[config.mk]
export PLATFORM = asap7
export DESIGN_NAME = kinase_array_ctrl
export DESIGN_NICKNAME = d
export VERILOG_FILES = /design/src/rtl/kinase_ctrl_pkg.sv /design/src/rtl/peristaltic_phase_gen.sv /design/src/rtl/kinase_array_ctrl.sv
export SDC_FILE = /design/constraint.sdc
export NUM_CORES = 1
export LEC_CHECK = 0
export BUFFER_PORTS_ARGS = -buffer_cell BUFx4_ASAP7_75t_R
export CAP_MARGIN = 20
export CORE_MARGIN = 1
export CORE_UTILIZATION = 50
export CORNER = BC
export DETAILED_ROUTE_END_ITERATION = 8
export PLACE_DENSITY = 0.76
export SKIP_LAST_GASP = 1
export SLEW_MARGIN = 10
export SYNTH_ARGS = -nofsm -noshare
export SYNTH_HDL_FRONTEND = slang
export SYNTH_SLANG_ARGS = --single-unit
export TNS_END_PERCENT = 1
[constraint.sdc]
# times in ps, capacitances in fF
create_clock -name clk -period 335 [get_ports clk]
set_clock_uncertainty 10 [all_clocks]
set_input_delay 16.75 -clock clk [delete_from_list [all_inputs] [get_ports clk]]
set_output_delay 16.75 -clock clk [all_outputs]
set_load 2 [all_outputs]
[src/rtl/kinase_ctrl_pkg.sv]
// Shared types and helpers for the kinase assay valve controller.
// Pump patterns are built on a fixed-width vector and sliced by the user.
package kinase_ctrl_pkg;

  typedef enum logic [2:0] {StIdle, StLoad, StMix, StFlush, StDone} state_e;

  localparam int unsigned MaxValves     = 32;
  localparam int unsigned DefPumpValves = 3;

  // One full rotation visits each valve alone and then paired with its successor.
  function automatic int unsigned phase_count(input int unsigned n);
    return 2 * n;
  endfunction

  function automatic logic [MaxValves-1:0] pump_pattern(input int unsigned phase,
                                                        input int unsigned n);
    int unsigned           k;
    logic [MaxValves-1:0]  v;
    k = phase / 2;
    v = MaxValves'(1) << k;
    if (phase[0]) v = v | (MaxValves'(1) << ((k + 1) % n));
    return v;
  endfunction

endpackage

[src/rtl/peristaltic_phase_gen.sv]
// Peristaltic pump sequencer: phase, dwell and rotation counters with a
// registered valve pattern (all valves closed whenever not running).
module peristaltic_phase_gen
  import kinase_ctrl_pkg::*;
#(
  parameter int unsigned PUMP_VALVES = DefPumpValves,
  parameter int unsigned TICK_W      = 16,
  parameter int unsigned CYC_W       = 8
) (
  input  logic                   clk,
  input  logic                   rst_n,
  input  logic                   start_i,
  input  logic                   en_i,
  input  logic [TICK_W-1:0]      dwell_i,
  input  logic [CYC_W-1:0]       rotations_i,
  output logic [PUMP_VALVES-1:0] pattern_o,
  output logic                   rot_done_o
);

  localparam int unsigned Phases = phase_count(PUMP_VALVES);
  localparam int unsigned PhaseW = $clog2(Phases);

  logic [PhaseW-1:0]      phase_q, phase_d;
  logic [TICK_W-1:0]      dwell_q, dwell_d, dwell_m1;
  logic [CYC_W-1:0]       rot_q, rot_d;
  logic [PUMP_VALVES-1:0] pattern_q, pattern_d;
  logic [MaxValves-1:0]   pat_full;
  logic                   last_phase;

  assign dwell_m1   = (dwell_i == '0) ? '0 : dwell_i - TICK_W'(1);
  assign last_phase = (phase_q == PhaseW'(Phases - 1));
  // High during the final clock of the final rotation.
  assign rot_done_o = (rot_q == CYC_W'(1)) && last_phase && (dwell_q == '0);
  assign pattern_o  = pattern_q;

  always_comb begin
    phase_d = phase_q;
    dwell_d = dwell_q;
    rot_d   = rot_q;
    if (start_i) begin
      phase_d = '0;
      dwell_d = dwell_m1;
      rot_d   = rotations_i;
    end else if (en_i) begin
      if (dwell_q != '0) begin
        dwell_d = dwell_q - TICK_W'(1);
      end else begin
        dwell_d = dwell_m1;
        if (last_phase) begin
          phase_d = '0;
          rot_d   = rot_q - CYC_W'(1);
        end else begin
          phase_d = phase_q + PhaseW'(1);
        end
      end
    end
    pat_full  = pump_pattern(32'(phase_d), PUMP_VALVES);
    pattern_d = (start_i || en_i) ? pat_full[PUMP_VALVES-1:0] : '1;
  end

  always_ff @(posedge clk or negedge rst_n) begin
    if (!rst_n) begin
      phase_q   <= '0;
      dwell_q   <= '0;
      rot_q     <= '0;
      pattern_q <= '1;
    end else begin
      phase_q   <= phase_d;
      dwell_q   <= dwell_d;
      rot_q     <= rot_d;
      pattern_q <= pattern_d;
    end
  end

endmodule

[src/rtl/kinase_array_ctrl.sv]
// Kinase assay array valve controller: accepts a command, then runs a timed
// LOAD -> MIX -> FLUSH sequence with abort; every output is registered.
module kinase_array_ctrl
  import kinase_ctrl_pkg::*;
#(
  parameter int unsigned CHANNELS    = 6,
  parameter int unsigned PUMP_VALVES = DefPumpValves,
  parameter int unsigned TICK_W      = 16,
  parameter int unsigned CYC_W       = 8
) (
  input  logic                   clk,
  input  logic                   rst_n,
  input  logic                   cmd_valid_i,
  output logic                   cmd_ready_o,
  input  logic [CHANNELS-1:0]    cmd_mask_i,
  input  logic [CYC_W-1:0]       cmd_cycles_i,
  input  logic                   cmd_flush_i,
  input  logic [TICK_W-1:0]      cfg_load_i,
  input  logic [TICK_W-1:0]      cfg_dwell_i,
  input  logic [TICK_W-1:0]      cfg_flush_i,
  input  logic                   abort_i,
  output logic [CHANNELS-1:0]    ctrl_in_o,
  output logic [CHANNELS-1:0]    ctrl_out_o,
  output logic [PUMP_VALVES-1:0] pump_o,
  output logic [CHANNELS-1:0]    flush_en_o,
  output logic                   busy_o,
  output logic                   done_o
);

  state_e              state_q, state_d;
  logic [CHANNELS-1:0] mask_q, mask_d;
  logic [CYC_W-1:0]    cycles_q;
  logic                flush_q;
  logic [TICK_W-1:0]   dwell_q, flush_m1_q, tick_q, tick_d;
  logic                cmd_ready_q, busy_q, done_q;
  logic [CHANNELS-1:0] ctrl_in_q, ctrl_out_q, flush_en_q;
  logic                accept, mix_start, mix_en, rot_done;

  assign accept    = cmd_valid_i && cmd_ready_q;
  assign mask_d    = accept ? cmd_mask_i : mask_q;
  assign mix_start = (state_q == StLoad) && (state_d == StMix);
  assign mix_en    = (state_q == StMix) && (state_d == StMix);

  always_comb begin
    state_d = state_q;
    unique case (state_q)
      StIdle:  if (accept) state_d = StLoad;
      StLoad: begin
        if (abort_i)               state_d = StFlush;
        else if (tick_q == '0) begin
          if (cycles_q != '0)      state_d = StMix;
          else if (flush_q)        state_d = StFlush;
          else                     state_d = StDone;
        end
      end
      StMix: begin
        if (abort_i)               state_d = StFlush;
        else if (rot_done)         state_d = flush_q ? StFlush : StDone;
      end
      StFlush: if (tick_q == '0) state_d = StDone;
      StDone:  state_d = StIdle;
      default: state_d = StIdle;
    endcase
  end

  // One shared down-counter times both LOAD and FLUSH; it is reloaded on entry.
  always_comb begin
    tick_d = tick_q;
    if (accept) begin
      tick_d = (cfg_load_i == '0) ? '0 : cfg_load_i - TICK_W'(1);
    end else if ((state_d == StFlush) && (state_q != StFlush)) begin
      tick_d = flush_m1_q;
    end else if (tick_q != '0) begin
      tick_d = tick_q - TICK_W'(1);
    end
  end

  always_ff @(posedge clk or negedge rst_n) begin
    if (!rst_n) begin
      state_q     <= StIdle;
      mask_q      <= '0;
      cycles_q    <= '0;
      flush_q     <= 1'b0;
      dwell_q     <= '0;
      flush_m1_q  <= '0;
      tick_q      <= '0;
      cmd_ready_q <= 1'b0;
      busy_q      <= 1'b0;
      done_q      <= 1'b0;
      ctrl_in_q   <= '0;
      ctrl_out_q  <= '0;
      flush_en_q  <= '0;
    end else begin
      state_q <= state_d;
      tick_q  <= tick_d;
      mask_q  <= mask_d;
      if (accept) begin
        cycles_q   <= cmd_cycles_i;
        flush_q    <= cmd_flush_i;
        dwell_q    <= cfg_dwell_i;
        flush_m1_q <= (cfg_flush_i == '0) ? '0 : cfg_flush_i - TICK_W'(1);
      end
      cmd_ready_q <= (state_d == StIdle);
      busy_q      <= (state_d != StIdle);
      done_q      <= (state_d == StDone);
      ctrl_in_q   <= (state_d == StLoad) ? mask_d : '0;
      ctrl_out_q  <= (state_d == StFlush) ? mask_d : '0;
      flush_en_q  <= (state_d == StFlush) ? mask_d : '0;
    end
  end

  peristaltic_phase_gen #(
    .PUMP_VALVES (PUMP_VALVES),
    .TICK_W      (TICK_W),
    .CYC_W       (CYC_W)
  ) u_phase_gen (
    .clk         (clk),
    .rst_n       (rst_n),
    .start_i     (mix_start),
    .en_i        (mix_en),
    .dwell_i     (dwell_q),
    .rotations_i (cycles_q),
    .pattern_o   (pump_o),
    .rot_done_o  (rot_done)
  );

  assign cmd_ready_o = cmd_ready_q;
  assign busy_o      = busy_q;
  assign done_o      = done_q;
  assign ctrl_in_o   = ctrl_in_q;
  assign ctrl_out_o  = ctrl_out_q;
  assign flush_en_o  = flush_en_q;

endmodule
==> flow_metrics.py, run 1 <==
metrics = {
    "yosys": {
        "synth_cell_types": 36,
        "netlist_instances": 674,
        "synth_top_area_share_pct": 42.6,
        "avgSynthCellArea_um2": 0.145,
        "ys_async_sr_fraction_pct": 100,
        "syn_area_um2": 98.0,
        "ys_ff_latch": 110,
        "yosysSeqAreaShare_pct": 42.6,
        "yosysWarnings": 1,
        "yosys-top-cells-area": "DFFASRHQNx1, AO21x1, AND3x1",
        "synth-main-ff-cell": "DFFASRHQNx1",
        "yosys.area.top_type": "DFFASRHQNx1",
    },
    "outcome": {
        "outcome": "completed",
    },
    "power_and_ir_drop": {
        "fin_total_pwr_uw": 2090,
        "ir_drop_uv": 4550,
        "p_leak_uw": 0.0750,
        "power-per-cell-area_nw_per_um2": 16300,
    },
    "sta": {
        "timing.final.ws_setup_ps": 12.2,
        "tightest_slew_ps": 256,
        "final.min_clock_period_ps": 323,
        "hold_viol": 0,
        "max_clock_freq_mhz": 3100,
        "tns_ps": 0,
        "fin_crit_sh_pct": 96.4,
        "rsz0062_at_grt": "false",
        "slew_headroom_pct": 19.9,
        "slew_violations": 0,
        "setup_viol": 0,
    },
    "floorplan": {
        "start_util_pct": 51.1,
        "core_area_um2": 192,
        "std_cell_rows": 51,
        "die_w_um": 16.0,
        "die_h_um": 16.0,
        "ios": 91,
        "dieArea_um2": 256,
    },
    "drt": {
        "m4_length_um": 222,
        "drt_pass1_iterations": 4,
        "wirelength_m2_um": 759,
        "vias": 7868,
        "wl_per_cell_um": 1.88,
        "top_layer_used": "M5",
        "totalWireLength_um": 2150,
        "wl_m3_um": 1100,
        "drt.antenna.violating_nets": 0,
        "viasPerCell": 6.88,
        "drc": 0,
        "drtIter0Drc": 263,
    },
    "clock_tree": {
        "htree_levels": 3,
        "clk_latency_ps": 52,
        "post_cts_resized": 0,
        "clk_pin_slew_worst_paths_ps": 24,
        "tritoncts": "done",
        "clockBufferDepth": 2,
        "cts_buffers": 9,
        "cts_root_buf": "BUFx4",
        "cts_sinks": 110,
    },
    "cells_and_area": {
        "fillers": 936,
        "drive_gt1_share_pct": 40.2,
        "area.sequential_um2": 41.7,
        "multiInputGateArea_um2": 51.7,
        "area_growth_pct": 31.1,
        "fin_nets": 1103,
        "final_util_pct": 67.0,
        "n_antenna_cell": 0,
    },
    "hold_path": {
        "hp-start": "cfg_load_i[3]",
        "hold_path.class": "input pin to flip-flop",
        "hold_depth": 5,
        "hold_end": "tick_q[3]",
    },
    "place": {
        "dp_hpwl_um": 1480,
        "port-buffer-count": 90,
        "place_congestion": 0.590,
        "place_ws_ps": 16.3,
    },
    "run": {
        "drv_cap": 0,
    },
    "critical_path": {
        "r2r_slack_ps": 12,
        "crit_type": "flip-flop to flip-flop",
        "cp_slowest_cell": "DFFASRHQNx1",
        "worst_path_largest_cell_delay_ps": 54,
        "worstPathArrival_ps": 361,
        "worst-path-buf-inv": 1,
        "required_ps": 373,
        "critPathLaunchType": "flip-flop",
        "cp_cell_sequence": "AND5x1 -> AND5x2 -> AND5x1 -> OA22x2 -> AOI211x1 -> BUFx3 -> AO21x1 -> OA211x2 -> AO21x1",
        "crit_family": "compound AO/OA/AOI/OAI gates",
        "crit_fanout": 18,
        "r2r_end": "u_phase_gen.pattern_o[1]",
        "worstSetupEndpointType": "flip-flop",
        "reg2reg_from": "u_phase_gen.dwell_q[4]",
        "rr_worst_depth": 9,
    },
    "grt": {
        "grt_max_degree": 89,
        "grt_util_all_layers_pct": 10.3,
        "grt_pass1_wl_um": 3550,
        "grt_overflow_total": 0,
        "grt_pass1_vias": 7467,
    },
}
what timing repair did:
action,in CTS,in global routing
setup buffers,0,0
hold buffers,166,5
hold endpoints to repair,112,6
worst max path at each step:
stage                                      start                        to  cells after the start
after global routing      u_phase_gen.dwell_q[4]  u_phase_gen.pattern_o[1]                      9
final                     u_phase_gen.dwell_q[4]  u_phase_gen.pattern_o[1]                      9
after CTS                 u_phase_gen.dwell_q[4]  u_phase_gen.pattern_o[1]                      9
after global placement    u_phase_gen.dwell_q[5]  u_phase_gen.pattern_o[1]                      9
after detailed placement  u_phase_gen.dwell_q[5]  u_phase_gen.pattern_o[1]                      9
after floorplan           u_phase_gen.dwell_q[3]    u_phase_gen.dwell_q[6]                      9
where the power goes:
group | switching (uW) | internal [uW] | leakage, uW
Combinational | 368 | 520 | 0.0602
Clock | 175 | 103 | 0.00136
Sequential | 180 | 744 | 0.0135
state kept, by name (all words and copies together), names as in the netlist, 8 cells and up:
signal / flops
dwell_q: 16
u_phase_gen.rot_q: 8
cycles_q: 8
tick_q: 16
u_phase_gen.dwell_q: 16
flush_m1_q: 16
per-stage QoR:
step | area (um2) | hold slack, ps | instances
floorplan | 103 | -19.0 | 783
global placement | 114 | 21.7 | 956
detailed placement | 114 | 22.4 | 956
CTS | 128 | 0.551 | 1138
global route | 128 | 0.0377 | 1143
finish | 128 | 1.85 | 1143
logic make-up (layout without fill, tap and decap cells):
family | count (synthesis) | count (layout) | share of synthesized area (%)
compound gates | 207 | 207 | 23.3
xor+xnor | 46 | 46 | 7.56
buf+inv | 79 | 337 | 4.67
flops | 110 | 110 | 42.6
other cells | 1 | 110 | 0.0446
simple gates | 231 | 231 | 21.9
cell usage after synthesis, types with 3 or more instances:
| cell | count |
|---|---|
| AND5x1 | 12 |
| OA211x2 | 16 |
| AND3x1 | 53 |
| AO32x1 | 3 |
| AOI21x1 | 7 |
| AO221x1 | 6 |
| AND2x2 | 25 |
| DFFASRHQNx1 | 110 |
| INVx1 | 42 |
| OR4x1 | 12 |
| OA21x2 | 20 |
| BUFx3 | 4 |
| AO21x1 | 94 |
| OAI22x1 | 16 |
| XOR2x2 | 25 |
| BUFx2 | 32 |
| AOI22x1 | 19 |
| NAND2x1 | 33 |
| OR3x1 | 23 |
| AND4x1 | 18 |
| XNOR2x2 | 19 |
| NOR2x1 | 39 |
| OAI21x1 | 19 |
| OR2x2 | 11 |
cell usage in the layout (no fill, tap or decap), types with 15 or more instances in the layout:
| master | instances |
|---|---|
| AOI22x1 | 19 |
| BUFx3 | 15 |
| OA211x2 | 16 |
| OAI22x1 | 16 |
| AND4x1 | 18 |
| BUFx2 | 171 |
| BUFx4 | 99 |
| NOR2x1 | 39 |
| DFFASRHQNx1 | 110 |
| OR3x1 | 23 |
| AO21x1 | 94 |
| AND2x2 | 25 |
| XNOR2x2 | 19 |
| TIEHIx1 | 110 |
| AND3x1 | 53 |
| INVx1 | 42 |
| OA21x2 | 20 |
| XOR2x2 | 25 |
| OAI21x1 | 19 |
| NAND2x1 | 33 |
worst min-delay path, cell delays in order:
cell and delay, ps:
BUFx2 10, BUFx4 18, NAND2x1 8, AO21x1 16, AOI22x1 8
final cells by class:
| class | instances | share of cell area (%) |
|---|---|---|
| Clock buffer | 11 | 0.988 |
| Clock inverter | 5 | 0.692 |
| Inverter | 43 | 1.48 |
| Multi-Input combinational cell | 484 | 40.2 |
| Sequential cell | 110 | 32.5 |
| Tap cell | 102 | 2.32 |
| Tie cell | 110 | 3.75 |
| Timing Repair Buffer | 278 | 18.1 |
layer usage:
layer | track usage [%] | vias to the layer above
M1 | - | 3019
M2 | 23.6 | 4265
M3 | 21.4 | 521
M4 | 2.45 | 63
M5 | 2.87 | 0
M6 | 0 | 0
M7 | 0 | -
No activity file was read; power rests on OpenSTA's default activity.
==> run 2, diff against run 1 <==
==> constraint.sdc (replaced) <==
# times in ps, capacitances in fF
create_clock -name clk -period 335 [get_ports clk]
set_clock_uncertainty 10 [all_clocks]
set_input_delay 67 -clock clk [delete_from_list [all_inputs] [get_ports clk]]
set_output_delay 67 -clock clk [all_outputs]
set_load 2 [all_outputs]
==> run 2 against run 1 <==
Critical path depth unchanged. Wire length fell by 10%. Sequential share of layout area up 3.3 points. Global-route usage down 1.1 points. Non-clock buffer count decreased by 166. Sequential power about the same. Critical endpoint unchanged. Highest routed layer unchanged.
==> flow_metrics.py, run 2 (same netlist as run 1, synthesis figures left out) <==
metrics = {
    "drt": {
        "drt.antenna.violating_nets": 0,
        "vias": 7139,
        "drt_pass1_iterations": 4,
        "drtIter0Drc": 277,
        "wl_per_cell_um": 1.98,
        "viasPerCell": 7.31,
        "totalWireLength_um": 1930,
        "drc": 0,
    },
    "cells_and_area": {
        "area.sequential_um2": 41.7,
        "n_antenna_cell": 0,
        "layout_common_cells": "DFFASRHQNx1, TIEHIx1, BUFx4",
        "drive_gt1_share_pct": 28.8,
        "fin_nets": 937,
        "design_area_um2": 117,
        "multiInputGateArea_um2": 51.7,
        "fillers": 1011,
        "area_growth_pct": 19.0,
    },
    "critical_path": {
        "cp_cell_sequence": "AND5x1 -> AND5x2 -> AND5x1 -> OA22x2 -> AOI211x1 -> BUFx3 -> AO21x1 -> OA211x2 -> AO21x1",
        "required_ps": 373,
        "worst_path_largest_cell_delay_ps": 55,
        "worstPathArrival_ps": 358,
        "reg2reg_from": "u_phase_gen.dwell_q[4]",
        "crit_fanout": 14,
        "startpoint": "u_phase_gen.dwell_q[4]",
        "cp_slowest_cell": "DFFASRHQNx1",
        "worst-path-buf-inv": 1,
        "worstSetupEndpointType": "flip-flop",
        "critPathLaunchType": "flip-flop",
        "crit_type": "flip-flop to flip-flop",
        "crit_family": "compound AO/OA/AOI/OAI gates",
    },
    "hold_path": {
        "hold_path.class": "input pin to async pin",
    },
    "clock_tree": {
        "post_cts_resized": 0,
        "clockBufferDepth": 2,
        "clk_latency_ps": 52,
        "cts_setup_buffers": 0,
        "cts_buffers": 9,
        "tritoncts": "done",
        "cts_root_buf": "BUFx4",
        "htree_levels": 3,
        "cts_sinks": 110,
        "clk_pin_slew_worst_paths_ps": 25,
        "cts_hold_buf": 0,
    },
    "floorplan": {
        "dieArea_um2": 256,
        "std_cell_rows": 51,
        "die_w_um": 16.0,
        "start_util_pct": 51.1,
        "ios": 91,
        "die_h_um": 16.0,
        "core_area_um2": 192,
    },
    "power_and_ir_drop": {
        "power_switching_uw": 699,
        "switching_share_pct": 35.4,
        "fin_total_pwr_uw": 1970,
        "seqPwrFrac_pct": 46.6,
        "p_leak_uw": 0.0670,
        "ir_drop_uv": 4260,
        "combPwrFrac_pct": 39.9,
        "clock_power_share_pct": 13.5,
        "power-per-cell-area_nw_per_um2": 16900,
        "p_int_uw": 1280,
    },
    "sta": {
        "final.min_clock_period_ps": 320,
        "tightest_slew_ps": 200,
        "rsz0062_at_grt": "false",
        "hold_viol": 0,
        "max_clock_freq_mhz": 3130,
        "tns_ps": 0,
        "slew_violations": 0,
        "hold_ws_ps": 15.5,
        "slew_headroom_pct": 37.5,
        "fin_crit_sh_pct": 95.4,
        "setup_viol": 0,
    },
    "grt": {
        "grt_pass1_wl_um": 3200,
        "grt_max_degree": 87,
        "grt_pass1_vias": 6666,
        "grt_overflow_total": 0,
        "grt_util_all_layers_pct": 9.29,
    },
    "place": {
        "place_area_um2": 114,
        "place_congestion": 0.586,
        "port-buffer-count": 90,
        "dp_hpwl_um": 1500,
    },
    "outcome": {
        "outcome": "completed",
    },
    "run": {
        "drv_cap": 0,
    },
}
==> run 2: cell type report <==
class                   count  area share [%]
well taps                 102            2.55
clock inverters             6            1.09
flip-flops and latches    110            35.8
repair buffers            112            9.68
inverters                  43            1.63
tie cells                 110            4.13
multi-input cells         484            44.3
clock buffers              10           0.850
==> run 2: power by group through the flow <==
stage / Sequential (uW) / Clock [uW] / Combinational, uW
2_1_floorplan: 918 / 0 / 620
3_3_place_gp: 931 / 0 / 773
3_5_place_dp: 937 / 0 / 783
4_1_cts: 921 / 268 / 786
5_1_grt: 934 / 281 / 822
6_report: 921 / 267 / 787
==> run 2: worst paths after layout <==
kind,cells after the start,to,slack (ps)
hold / removal,1,dwell_q[13],15
max in group asynchronous,2,tick_q[4],210
setup reg to reg,9,u_phase_gen.pattern_o[1],15
hold reg to reg,1,flush_m1_q[8],29
setup / recovery,9,u_phase_gen.pattern_o[1],15
min in group clk,2,flush_m1_q[0],16
==> run 2: stage by stage <==
step | instances | worst slack [ps] | utilization (%)
CTS | 977 | 15.7 | 60.8
finish | 977 | 15.4 | 60.8
floorplan | 783 | 10.8 | -
global route | 977 | 6.02 | 60.8
global placement | 961 | 8.53 | 59.6
detailed placement | 961 | 4.84 | 59.6
==> run 2: routing by layer <==
| metal | track usage (%) | routed length (um) | vias to the layer above |
|---|---|---|---|
| M3 | 18.4 | 951 | 476 |
| M5 | 2.46 | 58 | 0 |
| M1 | - | - | 2688 |
| M7 | 0 | 0 | - |
| M2 | 22.1 | 703 | 3923 |
| M4 | 2.54 | 218 | 52 |
| M6 | 0 | 0 | 0 |
==> run 3, diff against run 2 <==
--- a/config.mk
+++ b/config.mk
@@ -12,8 +12,9 @@
 export CORNER = BC
 export DETAILED_ROUTE_END_ITERATION = 8
 export PLACE_DENSITY = 0.76
+export RECOVER_POWER = 100
 export SKIP_LAST_GASP = 1
-export SLEW_MARGIN = 10
+export SLEW_MARGIN = 20
 export SYNTH_ARGS = -nofsm -noshare
 export SYNTH_HDL_FRONTEND = slang
 export SYNTH_SLANG_ARGS = --single-unit
==> run 3 against run 2 <==
Register-to-register slack about the same. Critical path depth increased by 1. Via count decreased by 0.29%. Non-clock buffer count unchanged. First-iteration DRC count decreased by 2.5%. Flip-flop and latch count unchanged. Critical path type unchanged. Critical endpoint is now u_phase_gen.pattern_o[2]. Largest power group unchanged.
==> flow_metrics.py, run 3 (same netlist as run 1, synthesis figures left out) <==
metrics = {
    "outcome": {
        "outcome": "completed",
    },
    "floorplan": {
        "dieArea_um2": 256,
        "std_cell_rows": 51,
        "core_area_um2": 192,
        "start_util_pct": 51.1,
        "ios": 91,
        "die_h_um": 16.0,
        "die_w_um": 16.0,
    },
    "hold_path": {
        "hold_path.class": "input pin to flip-flop",
    },
    "sta": {
        "fin_crit_sh_pct": 95.7,
        "hold_viol": 0,
        "tns_ps": 0,
        "rsz0062_at_grt": "false",
        "setup_viol": 0,
        "slew_violations": 0,
        "tightest_slew_ps": 247,
        "timing.final.ws_setup_ps": 14.3,
        "final.min_clock_period_ps": 321,
        "slew_headroom_pct": 22.9,
        "max_clock_freq_mhz": 3120,
    },
    "critical_path": {
        "critPathLaunchType": "flip-flop",
        "crit_type": "flip-flop to flip-flop",
        "crit_family": "simple AND/OR/NAND/NOR gates",
        "worst_path_largest_cell_delay_ps": 55,
        "crit_fanout": 15,
        "required_ps": 364,
        "worstSetupEndpointType": "flip-flop",
        "worstPathArrival_ps": 349,
        "worst-path-buf-inv": 2,
        "cp_cell_sequence": "AND4x1 -> AND5x1 -> AND5x1 -> OAI21x1 -> AND2x2 -> INVx2 -> BUFx2 -> OR4x1 -> AND4x1 -> OR3x1",
        "cp_slowest_cell": "DFFASRHQNx1",
    },
    "place": {
        "place_ws_ps": 4.84,
        "port-buffer-count": 90,
        "place_congestion": 0.586,
        "dp_hpwl_um": 1500,
    },
    "clock_tree": {
        "cts_buffers": 9,
        "clk_pin_slew_worst_paths_ps": 24,
        "clk_latency_ps": 52,
        "tritoncts": "done",
        "clockBufferDepth": 2,
        "htree_levels": 3,
        "cts_setup_buffers": 0,
        "cts_root_buf": "BUFx4",
        "cts_sinks": 110,
        "post_cts_resized": 0,
        "cts_hold_buf": 0,
    },
    "drt": {
        "drtIter0Drc": 270,
        "viasPerCell": 7.29,
        "wl_per_cell_um": 1.97,
        "drc": 0,
        "drt.antenna.violating_nets": 0,
        "totalWireLength_um": 1930,
        "drt_pass1_iterations": 4,
        "vias": 7118,
    },
    "grt": {
        "grt_pass1_wl_um": 3200,
        "grt_overflow_total": 0,
        "grt_max_degree": 87,
        "grt_util_all_layers_pct": 9.29,
        "grt_pass1_vias": 6666,
    },
    "run": {
        "drv_cap": 0,
    },
    "cells_and_area": {
        "layout_common_cells": "DFFASRHQNx1, TIEHIx1, BUFx4",
        "area_growth_pct": 18.7,
        "n_antenna_cell": 0,
        "drive_gt1_share_pct": 28.7,
        "fin_nets": 937,
    },
    "power_and_ir_drop": {
        "ir_drop_uv": 4170,
        "p_leak_uw": 0.0666,
        "power-per-cell-area_nw_per_um2": 16900,
    },
}
## run 3: path summary, 6_finish.rpt
kind	startpoint	cells past startpoint	slack [ps]	endpoint
worst max-delay path	u_phase_gen.dwell_q[10]	10	14	u_phase_gen.pattern_o[2]
worst min-delay path	cfg_flush_i[0]	2	16	flush_m1_q[0]
worst max register to register	u_phase_gen.dwell_q[10]	10	14	u_phase_gen.pattern_o[2]
worst min register to register	flush_m1_q[5]	1	29	flush_m1_q[5]
max in group asynchronous	rst_n	2	143	tick_q[5]
min in group asynchronous	rst_n	1	39	dwell_q[13]
## run 3: layer usage
metal  track usage (%)  routed length [um]
M2                22.1                 716
M3                18.4                 948
M4                2.54                 206
M5                2.46                  57
M6                   0                   0
M7                   0                   0
## run 3: cell type report
| class | count | area, um2 |
|---|---|---|
| clock buffer | 10 | 0.991 |
| inverter | 43 | 1.90 |
| tie | 110 | 4.81 |
| timing repair buffer | 112 | 11.1 |
| multi-input combinational | 484 | 51.6 |
| tap | 102 | 2.97 |
| sequential | 110 | 41.7 |
| fill | 1015 | 75.5 |
| clock inverter | 6 | 1.27 |
## run 3: stage by stage
| stage | total power, uW | utilization (%) | instances | hold WS [ps] | instance area [um2] |
|---|---|---|---|---|---|
| 2_1_floorplan | 1540 | - | 783 | 27.1 | 103 |
| 3_3_place_gp | 1700 | 59.6 | 961 | 28.5 | 114 |
| 3_5_place_dp | 1720 | 59.6 | 961 | 28.9 | 114 |
| 4_1_cts | 1970 | 60.8 | 977 | 14.5 | 117 |
| 5_1_grt | 2030 | 60.6 | 977 | 13.7 | 116 |
| 6_report | 1970 | 60.6 | 977 | 16.4 | 116 |
## run 3: worst reg2reg max path: stages, from the launching register on
cell and delay [ps]:
DFFASRHQNx1 55, AND4x1 36, AND5x1 38, AND5x1 35
OAI21x1 13, AND2x2 24, INVx2 10, BUFx2 28
OR4x1 24, AND4x1 24, OR3x1 13
## run 3: power by group
group / total [uW] / switching [uW] / internal, uW
Sequential: 922 / 178 / 744
Clock: 265 / 180 / 85.3
Combinational: 783 / 339 / 444
Total: 1970 / 697 / 1270
